$ cat config.mk
export PLATFORM = asap7
export DESIGN_NAME = regfile_wr_arbiter
export DESIGN_NICKNAME = d
export VERILOG_FILES = /design/src/rtl/regfile_wr_arbiter.sv
export SDC_FILE = /design/constraint.sdc
export NUM_CORES = 1
export LEC_CHECK = 0
export ABC_AREA = 1
export BUFFER_PORTS_ARGS = -buffer_cell BUFx4_ASAP7_75t_R
export CAP_MARGIN = 20
export CORE_MARGIN = 1.2
export CORE_UTILIZATION = 50
export CORNER = TC
export CTS_CLUSTER_SIZE = 24
export DETAILED_ROUTE_END_ITERATION = 12
export PLACE_DENSITY_LB_ADDON = 0.15
export SLEW_MARGIN = 40
export SYNTH_ARGS = -nofsm -noshare
export SYNTH_HDL_FRONTEND = slang
export SYNTH_SLANG_ARGS = --single-unit
export TNS_END_PERCENT = 1
$ cat constraint.sdc
# times in ps, capacitances in fF
create_clock -name clock -period 340 [get_ports clock]
set_input_delay 68 -clock clock [delete_from_list [all_inputs] [get_ports clock]]
set_output_delay 68 -clock clock [all_outputs]
set_load 1 [all_outputs]
$ cat src/rtl/regfile_wr_arbiter.sv
// rtl/regfile_wr_arbiter.sv - two-requester round-robin write arbiter with register-file zero-fill
//
// Purpose: arbitrates two write requesters onto a single registered
// register-file write port. It can also sweep the whole register file with
// zeros on request.
//
// Optional feature macro: WR_FWD_EN adds the write-forwarding lookup ports.
//
// Ports:
//   clock                  rising-edge clock
//   reset                  asynchronous active-high reset
//   req0/req1              write requests
//   addr0/addr1            target register per requester
//   data0/data1            write data per requester
//   gnt0/gnt1              combinational grants (handshake = reqN & gntN)
//   clr_start              one-cycle pulse that starts a zero-fill
//   busy                   high while the zero-fill runs
//   clr_done               one-cycle pulse alongside the last clear write
//   enc/addrc/datac        registered register-file write port
//   fwd_addr (WR_FWD_EN)   lookup address
//   fwd_hit  (WR_FWD_EN)   in-flight write targets fwd_addr
//   fwd_data (WR_FWD_EN)   in-flight write data on hit, else 0
module regfile_wr_arbiter #(
   parameter int DATA_W = 32,
   parameter int ADDR_W = 5
) (
   input  logic              clock,
   input  logic              reset,
   input  logic              req0,
   input  logic              req1,
   input  logic [ADDR_W-1:0] addr0,
   input  logic [ADDR_W-1:0] addr1,
   input  logic [DATA_W-1:0] data0,
   input  logic [DATA_W-1:0] data1,
   output logic              gnt0,
   output logic              gnt1,
   input  logic              clr_start,
   output logic              busy,
   output logic              clr_done,
   output logic              enc,
   output logic [ADDR_W-1:0] addrc,
   output logic [DATA_W-1:0] datac
`ifdef WR_FWD_EN
   ,
   input  logic [ADDR_W-1:0] fwd_addr,
   output logic              fwd_hit,
   output logic [DATA_W-1:0] fwd_data
`endif
);

   typedef enum logic {S_IDLE = 1'b0, S_CLEAR = 1'b1} state_t;

   localparam logic [ADDR_W-1:0] LAST_ADDR = '1;

   state_t            r_state;
   logic              r_ptr;     // 0: requester 0 wins a tie, 1: requester 1 wins
   logic [ADDR_W-1:0] r_cnt;
   logic              r_enc;
   logic [ADDR_W-1:0] r_addrc;
   logic [DATA_W-1:0] r_datac;
   logic              r_busy;
   logic              r_done;

   logic              w_arb_en;
   logic              w_gnt0;
   logic              w_gnt1;

   // Grants are suppressed during reset, during a clear, and on the cycle a
   // clear is launched, so a clear always wins over pending requests.
   assign w_arb_en = !reset && (r_state == S_IDLE) && !clr_start;
   assign w_gnt0   = w_arb_en && req0 && (!req1 || !r_ptr);
   assign w_gnt1   = w_arb_en && req1 && (!req0 ||  r_ptr);

   always_ff @(posedge clock or posedge reset) begin
      if (reset) begin
         r_state <= S_IDLE;
         r_ptr   <= 1'b0;
         r_cnt   <= '0;
         r_enc   <= 1'b0;
         r_addrc <= '0;
         r_datac <= '0;
         r_busy  <= 1'b0;
         r_done  <= 1'b0;
      end else begin
         r_enc  <= 1'b0;
         r_done <= 1'b0;
         case (r_state)
            S_IDLE: begin
               if (clr_start) begin
                  r_state <= S_CLEAR;
                  r_busy  <= 1'b1;
               end else if (w_gnt0) begin
                  r_enc   <= 1'b1;
                  r_addrc <= addr0;
                  r_datac <= data0;
                  r_ptr   <= 1'b1;
               end else if (w_gnt1) begin
                  r_enc   <= 1'b1;
                  r_addrc <= addr1;
                  r_datac <= data1;
                  r_ptr   <= 1'b0;
               end
            end
            S_CLEAR: begin
               r_enc   <= 1'b1;
               r_addrc <= r_cnt;
               r_datac <= '0;
               // Natural wrap brings the counter back to 0 for the next clear.
               r_cnt   <= r_cnt + 1'b1;
               if (r_cnt == LAST_ADDR) begin
                  r_state <= S_IDLE;
                  r_busy  <= 1'b0;
                  r_done  <= 1'b1;
               end
            end
            default: r_state <= S_IDLE;
         endcase
      end
   end

   assign gnt0     = w_gnt0;
   assign gnt1     = w_gnt1;
   assign busy     = r_busy;
   assign clr_done = r_done;
   assign enc      = r_enc;
   assign addrc    = r_addrc;
   assign datac    = r_datac;

`ifdef WR_FWD_EN
   assign fwd_hit  = r_enc && (fwd_addr == r_addrc);
   assign fwd_data = fwd_hit ? r_datac : '0;
`endif

endmodule

After elaboration in Yosys (flattened, before gate mapping)
Index checks and enable logic that the tools add are counted.
{ "totals": {"input_bits": 79, "reg_bits": 47, "word_cells": 55} }
{ "op_classes": {"bitwise": 2, "muxes": 22, "reduce_logical": 17, "addsub": 1, "n_eq_ne": 5} }
{ "op_table": {"columns": ["cell", "count"], "rows": [
  ["2-to-1 mux 32 bit", 3],
  ["case mux 32 bit (2 select lines)", 1],
  ["2-to-1 mux 5 bit", 3],
  ["2-to-1 mux 1 bit", 11],
  ["case mux 5 bit (2 select lines)", 1],
  ["logical AND 1 bit", 6],
  ["case mux 1 bit (2 select lines)", 3],
  ["adder 5 x 1 -> 5 bit (second input constant)", 1],
  ["equality test 5 bit (second input constant)", 1],
  ["logical NOT 1 bit", 5],
  ["inequality test 2 bit (second input constant)", 2],
  ["AND reduction 2 bit", 2],
  ["inequality test 3 bit (second input constant)", 1],
  ["AND reduction 3 bit", 1],
  ["logical OR 1 bit", 2],
  ["inequality test 2 x 1 -> 1 bit (second input constant)", 1],
  ["inverter 1 bit", 2],
  ["nonzero test 2 bit", 1]
]} }

Depth between registers and ports, before layout
Gate-level depths: netlist of the first run.
{ "logic_depth": {"depth_word": 9, "ltp_mapped": 8, "mapped_depth_nobuf": 7} }

Least setup slack after synthesis of the first run
Ideal clock, no wire load.
{ "synth_timing": {"path_type": "input to register", "startpoint": "in reset", "endpoint": "reg r_datac[0], in the netlist datac[0]", "setup_time_ps": 26.7, "path_stages": 7, "arrival_ps": 291.0, "slack_ps": 22.3, "cell_sequence": "INVx3 -> NAND3x2 -> AOI21x1 -> NOR2x2 -> BUFx12f -> NAND2x2 -> OAI21x1"} }
{ "synth_via": {"elab_chain_cells": 8} }
{ "synth_rtl": {"columns": ["item", "line", "rtl"], "rows": [
  ["start, declared", "28", "input logic reset,"],
  ["logical NOT 1 bit (no line) *", null, null],
  ["logical AND 1 bit * (2 in series)", "70", "assign w_arb_en = !reset && (r_state == S_IDLE) && !clr_start;"],
  ["logical AND 1 bit (2 in series)", "71", "assign w_gnt0 = w_arb_en && req0 && (!req1 || !r_ptr);"],
  ["2-to-1 mux 32 bit", "92", "end else if (w_gnt0) begin"],
  ["2-to-1 mux 32 bit", "89", "if (clr_start) begin"],
  ["case mux 32 bit (2 select lines)", "87", "case (r_state)"],
  ["end signal, assigned", "95", "r_datac <= data0;"],
  ["end signal, assigned", "100", "r_datac <= data1;"],
  ["end, declared", "60", "logic [DATA_W-1:0] r_datac;"]
]} }
Mark *: on every way between the ends. The rest lies on a longest branch, timed or not. The select of a mux whose other input is x is not followed.
A chain may end at the register's enable or synchronous reset.

Final worst setup path of the first run
{ "layout_timing": {"startpoint": "reg r_state", "endpoint": "out gnt0"} }
{ "layout_via": {"elab_chain_cells": 5} }
{ "layout_rtl": {"columns": ["item", "line", "rtl"], "rows": [
  ["start, declared", "55", "state_t r_state;"],
  ["start signal, assigned", "76", "r_state <= S_IDLE;"],
  ["start signal, assigned", "90", "r_state <= S_CLEAR;"],
  ["start signal, assigned", "111", "r_state <= S_IDLE;"],
  ["inverter 1 bit (no line)", null, null],
  ["logical AND 1 bit (2 in series)", "70", null],
  ["logical AND 1 bit (2 in series)", "71", null],
  ["end, declared", "35", "output logic gnt0,"]
]} }
No other way between the ends.

==> results of run 1 <==
## per-stage QoR
| stage | cell area [um2] | cells | hold slack [ps] |
|---|---|---|---|
| 2_1_floorplan | 46.5 | 357 | 56.4 |
| 5_1_grt | 60.8 | 547 | 30.5 |
| 6_report | 60.8 | 547 | 33.7 |
| 3_5_place_dp | 60.0 | 539 | 59.2 |
| 3_3_place_gp | 60.0 | 539 | 58.5 |
| 4_1_cts | 60.7 | 546 | 32.1 |
## tightest hold or removal path, delay by kind of cell
family / cells / cell delay, ps
AOI/OAI and AO/OA: 2 / 21
buffers and inverters: 1 / 22
## registers in the layout (all words and copies together) (netlist names)
register	cells
busy	1
r_ptr	1
enc	1
r_cnt	5
clr_done	1
datac	32
addrc	5
r_state	1
## final cells by class
type | instances | area [um2]
fillers | 461 | 25.0
multi-input cells | 184 | 21.8
flip-flops and latches | 47 | 17.8
repair buffers | 135 | 13.7
inverters | 59 | 2.67
tie cells | 47 | 2.06
well taps | 68 | 1.98
clock buffers | 7 | 0.744
## repair_timing
action	in CTS	in global routing
gates resized for setup	0	0
setup buffers	0	1
hold endpoints to repair	0	0
endpoints found under the setup margin	0	1
## cells by family (layout without fill, tap and decap cells)
| family | count (synthesis) | in the layout | share of synthesized area (%) |
|---|---|---|---|
| XOR/XNOR | 5 | 5 | 1.80 |
| buffers and inverters | 79 | 201 | 10.9 |
| flip-flops | 47 | 47 | 40.1 |
| AND/OR/NAND/NOR | 65 | 65 | 19.4 |
| AO/OA/AOI/OAI | 114 | 114 | 27.7 |
| other | 1 | 47 | 0.0983 |
## layer usage
| layer | part of all wire [%] | wire length, um | track usage [%] | vias up |
|---|---|---|---|---|
| M1 | - | - | - | 1268 |
| M2 | 34 | 317 | 18.2 | 1700 |
| M3 | 47 | 447 | 17.3 | 215 |
| M4 | 12 | 115 | 3.13 | 72 |
| M5 | 6.7 | 63 | 3.02 | 0 |
| M6 | 0 | 0 | 0 | 0 |
| M7 | 0 | 0 | 0 | - |
## final timing paths
path	to	slack, ps	cells past startpoint
max in group asynchronous	datac[9]	235	3
setup / recovery	gnt0	16	5
setup reg to reg	datac[25]	48	7
hold / removal	datac[3]	34	3
min in group asynchronous	clr_done	65	3
hold reg to reg	busy	57	1
## cell usage in the layout, fill, tap and decap left out
cell         instances
BUFx4              120
OAI21x1             72
INVx1               55
DFFASRHQNx1         47
TIEHIx1             47
AO21x1              33
NAND2x2             30
NAND2x1             12
BUFx3               12
AOI21x1              9
NAND3x1              8
NOR3x1               5
NOR2x1               5
XOR2x2               5
BUFx2                5
BUFx6f               3
INVx2                2
INVx3                2
OR2x2                2
NAND3x2              1
NOR2x2               1
AND2x2               1
BUFx8                1
BUFx10               1
## power by group
part,internal (W),switching (W)
clock,0.0000373,0.0000492
sequential,0.000145,0.0000136
combinational,0.0000971,0.000101
==> reports/metrics.csv, run 1 <==
stage,metric,value,unit
outcome,status,"complete, no violations",
sta,rsz0062_at_grt,false,
yosys,yosysMostFrequentCell,OAI21x1,
floorplanning,io_pins,121,
yosys,ys.flop_type,DFFASRHQNx1,
placed_design,place.detailed.hpwl,771,um
sta,worst_slew_pin_slew,142,ps
routing,drt_iter0_drc,110,
critical_path,crit_family,flip-flops,
grt,grt_max_degree,48,
finish,final_net_count,558,
sta,fmax,3090,MHz
critical_path,slowest_delay,79,ps
critical_path,cp.required,272,ps
critical_path,path_buf_inv,3,
yosys,synth_async_sr_flop_share,100,%
critical_path,crit_path_end_kind,output port,
yosys,synthTopCellsByCount,"OAI21x1, INVx1, DFFASRHQNx1",
critical_path,path_cells,INVx3 > NOR3x1 > NAND2x1 > INVx1 > BUFx4,
yosys,ys_seq_area_share,40.1,%
critical_path,worstPathArrival,256,ps
grt,gr-total-overflow,0,
cts,clkSlewWorstSetupHoldPaths,41,ps
power_and_ir_drop,power_density,7290,mW/mm2
flow_run,drv_cap,0,
grt,grt_pass1_wl,1540,um
finish,antenna_cells,0,
yosys,synth_cells,311,
finish,layout-drive-gt1-share,38.8,%
floorplanning,die-area,140,um2
sta,fin_skew,4.72,ps
placed_design,port_buffers,120,
sta,setup_viol_count_final,0,
sta,relSlewSlack,55.6,%
power_and_ir_drop,p_leak,49.8,nW
power_and_ir_drop,power.total,0.000443,W
placed_design,gp_congestion,0.534,
routing,viasPerCell,5.95,
sta,report.final.slew_viol_count,0,
placed_design,place_ws,44.2,ps
cts,cts_made_buffers,5,
cts,h-tree-depth,2,
grt,first_global_vias,3295,
cts,insertion_delay,54,ps
sta,setup_ws,16.0,ps
yosys,synth_area_leaders,"DFFASRHQNx1, OAI21x1, NAND2x2",
critical_path,cp-startpoint,r_state,
critical_path,crit_type,reg2out,
sta,tns,0,ps
critical_path,crit_slowest_cell,DFFASRHQNx1,
critical_path,crit-reg2reg-launch,r_state,
cts,cts-root-buf,BUFx2,
power_and_ir_drop,max-vdd-ir-drop,2.21,mV
finish,final_core_util,70.9,%
sta,final-hold-violation-count,0,
yosys,synth.distinct_cells,22,
finish,area_growth,36.6,%
routing,drt-total-wl,943,um
cts,holdBufCountCts,0,
worst_hold_path,hp-start,data0[3],
routing,firstDrtPassIters,2,
cts,cts.sinks,47,
yosys,syn_avg_cell_area,0.143,um2
floorplanning,dieHeight,11.8,um
sta,timing.final.crit_share,95.3,%
critical_path,cp-start-kind,flop,
grt,grtUsageTotal,8.51,%
floorplanning,design.core.area,85.8,um2
yosys,ys_seq_elements,47,
routing,drc,0,
yosys,syn-cell-area,44.5,um2
routing,ant_nets,0,
yosys,synth_area_leader_cell,DFFASRHQNx1,
sta,period_minus_slack,324,ps
yosys,synth_warnings,1,
cts,cts_buffer_depth,2,
critical_path,worstPathMaxFanout,5,
yosys,synth_top_area_share,40.1,%
cts,cts_tree,done,
worst_hold_path,min_path_type,in2reg,
routing,post_drt_wl_per_cell,1.72,um
floorplanning,die_width,11.8,um
floorplanning,initial_core_util,51.9,%
routing,vias,3255,
floorplanning,rows,34,
Note: power is estimated with default switching activity, not from simulation.
==> run 2, diff against run 1 <==
- ABC_AREA: 1 -> unset
- CORE_MARGIN: 1.2 -> unset
==> reports/metrics.csv, run 2 <==
stage,metric,value,unit
placed_design,place.detailed.hpwl,708,um
sta,fin_skew,7.10,ps
placed_design,place_ws,40.4,ps
critical_path,crit_path_end,gnt0,
cts,cts.sinks,47,
placed_design,place_area,55.3,um2
grt,gr-total-overflow,0,
sta,period_minus_slack,327,ps
finish,antenna_cells,0,
floorplanning,die-area,121,um2
critical_path,crit-reg2reg-launch,r_state,
routing,viasPerCell,6.41,
power_and_ir_drop,p_leak,50.8,nW
cts,h-tree-depth,2,
finish,final_net_count,527,
yosys,yosysMostFrequentCell,DFFASRHQNx1,
yosys,synth_area_leaders,"DFFASRHQNx1, OA211x2, AND3x1",
power_and_ir_drop,max-vdd-ir-drop,3.35,mV
finish,design_area,56.4,um2
sta,setup_ws,13.3,ps
yosys,synth_async_sr_flop_share,100,%
critical_path,reg2reg_setup_slack,68,ps
routing,ant_nets,0,
critical_path,cp-start-kind,flop,
yosys,synth.distinct_cells,29,
critical_path,cp-startpoint,r_ptr,
finish,mostFrequentLayoutCell,BUFx4,
worst_hold_path,min_path_type,in2async,
yosys,ys_seq_elements,47,
cts,cts-root-buf,BUFx2,
cts,cts_buffer_depth,2,
critical_path,worstPathMaxFanout,6,
yosys,synth_warnings,1,
routing,post_drt_wl_per_cell,1.81,um
routing,vias,3302,
cts,holdBufCountCts,0,
placed_design,port_buffers,120,
routing,drt-total-wl,930,um
critical_path,crit_path_end_kind,output port,
grt,grtUsageTotal,9.61,%
sta,relSlewSlack,52.6,%
finish,final_core_util,70.6,%
floorplanning,die_width,11.0,um
yosys,ys.flop_type,DFFASRHQNx1,
sta,worst_slew_pin_slew,152,ps
flow_run,drv_cap,0,
floorplanning,initial_core_util,50.7,%
placed_design,dpl.cell_count,504,
yosys,syn_avg_cell_area,0.138,um2
floorplanning,design.core.area,79.9,um2
yosys,synth_top_area_share,44.0,%
floorplanning,io_pins,121,
sta,fmax,3060,MHz
sta,tns,0,ps
sta,setup_viol_count_final,0,
finish,final_cell_mix,"BUFx4, DFFASRHQNx1, TIEHIx1",
finish,instances_no_fill,515,
routing,drc,0,
sta,timing.final.crit_share,96.1,%
routing,firstDrtPassIters,4,
grt,grt_max_degree,47,
yosys,synth_cells,293,
yosys,synthTopCellsByCount,"DFFASRHQNx1, AND3x1, AO21x1",
critical_path,crit_type,reg2out,
routing,drt_iter0_drc,73,
yosys,ys_seq_area_share,44.0,%
cts,cts_tree,done,
finish,area_growth,39.3,%
outcome,status,"complete, no violations",
sta,rsz0062_at_grt,false,
finish,fillers,440,
cts,insertion_delay,57,ps
yosys,synth_area_leader_cell,DFFASRHQNx1,
sta,report.final.slew_viol_count,0,
cts,clkSlewWorstSetupHoldPaths,46,ps
yosys,syn-cell-area,40.5,um2
critical_path,r2r_end,datac[10],
finish,layout-drive-gt1-share,55.5,%
floorplanning,dieHeight,11.0,um
finish,largest_register_ffs,32,
critical_path,worstPathArrival,259,ps
cts,cts_made_buffers,5,
floorplanning,rows,33,
grt,first_global_vias,3383,
sta,final-hold-violation-count,0,
critical_path,cp.required,272,ps
power_and_ir_drop,power_density,9060,mW/mm2
critical_path,r2r_cells,3,
placed_design,gp_congestion,0.572,
grt,grt_pass1_wl,1510,um
-- run 2: logic make-up (layout without fill, tap and decap cells) --
| family | after synthesis | after routing | share of synthesized area [%] |
|---|---|---|---|
| other cells | 1 | 47 | 0.108 |
| compound gates | 109 | 109 | 28.1 |
| simple gates | 60 | 60 | 14.1 |
| buf+inv | 72 | 182 | 12.2 |
| flops | 47 | 47 | 44.0 |
| xor+xnor | 4 | 4 | 1.58 |
-- run 2: worst min path at each step --
stage,start,endpoint,slack (ps)
after detailed placement,r_cnt[4],clr_done,76
after global placement,r_cnt[4],clr_done,75
after floorplan,r_cnt[4],clr_done,72
after global routing,reset,busy,19
final,reset,busy,20
after CTS,reset,busy,21
-- run 2: worst max-delay path, cell delays in order (launching register included) --
cell	delay [ps]
DFFASRHQNx1	79
BUFx10	32
OA21x2	32
NAND2x1	21
INVx1	11
BUFx4	26
-- run 2: timing repair --
item	4_1_cts	5_1_grt
setup endpoints to repair	0	1
resized for setup	0	1
setup buffers	0	2
-- run 2: metrics by stage --
| step | total power, W | hold slack [ps] |
|---|---|---|
| finish | 0.000511 | 20.3 |
| CTS | 0.000503 | 21.2 |
| floorplan | 0.000356 | 71.8 |
| detailed placement | 0.000417 | 75.8 |
| global route | 0.000531 | 19.1 |
| global placement | 0.000412 | 75.0 |
-- run 2: layout make-up --
| type | count | area [um2] | share of cell area (%) |
|---|---|---|---|
| Clock buffer | 7 | 0.744 | 1.32 |
| Tie cell | 47 | 2.06 | 3.64 |
| Multi-Input combinational cell | 173 | 17.7 | 31.4 |
| Sequential cell | 47 | 17.8 | 31.6 |
| Clock inverter | 1 | 0.0729 | 0.129 |
| Tap cell | 66 | 1.92 | 3.41 |
| Inverter | 44 | 2.38 | 4.21 |
| Timing Repair Buffer | 130 | 13.7 | 24.3 |
-- run 2: power breakdown --
part | switching [W] | internal, W | total (W)
Combinational | 0.000105 | 0.000134 | 0.000239
Sequential | 0.0000267 | 0.000155 | 0.000181
Clock | 0.0000522 | 0.0000384 | 0.0000906
Total | 0.000184 | 0.000327 | 0.000511
-- run 2: per-layer routing --
metal | GRT usage, % | wire (um) | vias to the layer above
M3 | 19.6 | 453 | 232
M5 | 4.12 | 67 | 0
M7 | 0 | 0 | -
M4 | 4.06 | 99 | 74
M6 | 0 | 0 | 0
M1 | - | - | 1273
M2 | 19.3 | 311 | 1723
==> run 3, diff against run 2 <==
- CTS_BUF_LIST: unset -> BUFx8_ASAP7_75t_R
==> reports/metrics.csv, run 3 (same netlist as run 2, synthesis figures left out) <==
stage,metric,value,unit
floorplanning,dieHeight,11.0,um
routing,drt-total-wl,929,um
power_and_ir_drop,power_density,9380,mW/mm2
sta,final-hold-violation-count,0,
critical_path,worstPathArrival,250,ps
cts,cts-root-buf,BUFx8,
cts,postCtsSetupRepairBufs,0,
cts,ctsResizeCount,0,
grt,grt_max_degree,47,
sta,report.final.slew_viol_count,0,
cts,holdBufCountCts,0,
critical_path,crit_slowest_cell,DFFASRHQNx1,
routing,vias,3311,
finish,antenna_cells,0,
sta,fin_skew,2.59,ps
sta,timing.final.crit_share,93.4,%
placed_design,port_buffers,120,
critical_path,crit_cells,5,
routing,firstDrtPassIters,6,
critical_path,r2r_end,datac[14],
sta,fmax,3150,MHz
critical_path,path_cells,BUFx6f > OA21x2 > NAND2x1 > INVx1 > BUFx4,
sta,worst_slew_pin_slew,144,ps
power_and_ir_drop,max-vdd-ir-drop,3.23,mV
cts,h-tree-depth,2,
power_and_ir_drop,p_leak,50.9,nW
cts,cts_made_buffers,5,
grt,gr-total-overflow,0,
worst_hold_path,min_path_type,in2async,
sta,period_minus_slack,318,ps
floorplanning,rows,33,
routing,viasPerCell,6.47,
sta,rsz0062_at_grt,false,
flow_run,drv_cap,0,
cts,clkSlewWorstSetupHoldPaths,18,ps
finish,fillers,445,
placed_design,gp_congestion,0.572,
critical_path,reg2reg_setup_slack,75,ps
finish,layout-drive-gt1-share,55.2,%
finish,final_cell_mix,"BUFx4, DFFASRHQNx1, TIEHIx1",
routing,drc,0,
finish,largest_register_ffs,32,
routing,post_drt_wl_per_cell,1.81,um
outcome,status,"complete, no violations",
placed_design,place_area,55.3,um2
critical_path,path_buf_inv,3,
sta,setup_viol_count_final,0,
finish,mostFrequentLayoutCell,BUFx4,
floorplanning,die-area,121,um2
critical_path,crit_type,reg2out,
cts,cts.sinks,47,
floorplanning,design.core.area,79.9,um2
placed_design,dpl.cell_count,504,
grt,first_global_vias,3403,
placed_design,place.detailed.hpwl,708,um
critical_path,worstPathMaxFanout,35,
finish,design_area,56.5,um2
routing,drt_iter0_drc,102,
finish,area_growth,39.3,%
cts,insertion_delay,49,ps
critical_path,cp.required,272,ps
sta,tns,0,ps
critical_path,r2r_cells,4,
routing,ant_nets,0,
critical_path,crit_path_end,gnt0,
floorplanning,die_width,11.0,um
critical_path,cp-start-kind,flop,
critical_path,crit-reg2reg-launch,r_state,
critical_path,slowest_delay,68,ps
cts,cts_buffer_depth,2,
critical_path,cp-startpoint,r_ptr,
grt,grtUsageTotal,9.68,%
cts,cts_tree,done,
critical_path,crit_path_end_kind,output port,
finish,final_net_count,524,
floorplanning,io_pins,121,
sta,relSlewSlack,54.9,%
finish,instances_no_fill,512,
floorplanning,initial_core_util,50.7,%
grt,grt_pass1_wl,1520,um
critical_path,crit_family,buffers and inverters,
## run 3: power by group
part	switching, W	leakage, nW	total [W]	internal, W
Combinational	0.000104	42.2	0.000230	0.000126
Clock	0.0000545	1.56	0.000116	0.0000620
Sequential	0.0000262	7.22	0.000183	0.000156
## run 3: routing by layer
layer	track usage, %	routed length [um]
M4	4.16	93
M6	0	0
M3	19.7	456
M5	4.22	67
M7	0	0
M2	19.4	311
## run 3: layout make-up
class                   instances  area (um2)  area share [%]
flip-flops and latches         47        17.8            31.6
multi-input cells             173        17.7            31.4
repair buffers                127        13.4            23.7
inverters                      44        2.38            4.21
tie cells                      47        2.06            3.64
well taps                      66        1.92            3.41
clock buffers                   6        1.05            1.86
clock inverters                 2       0.131           0.232
## run 3: worst min path at each step
stage | startpoint | end | slack [ps]
after floorplan | r_cnt[4] | clr_done | 72
after global placement | r_cnt[4] | clr_done | 75
after detailed placement | r_cnt[4] | clr_done | 76
after CTS | reset | busy | 36
after global routing | reset | busy | 35
final | reset | busy | 35
## run 3: stage by stage
step	setup slack (ps)	util [%]	hold WS [ps]	total power, W
6_report	22.4	70.7	35.1	0.000529
3_5_place_dp	40.4	69.2	75.8	0.000417
5_1_grt	13.8	70.7	35.4	0.000548
4_1_cts	19.9	70.7	36.0	0.000531
3_3_place_gp	41.5	68.5	75.0	0.000412
2_1_floorplan	102	-	71.8	0.000356
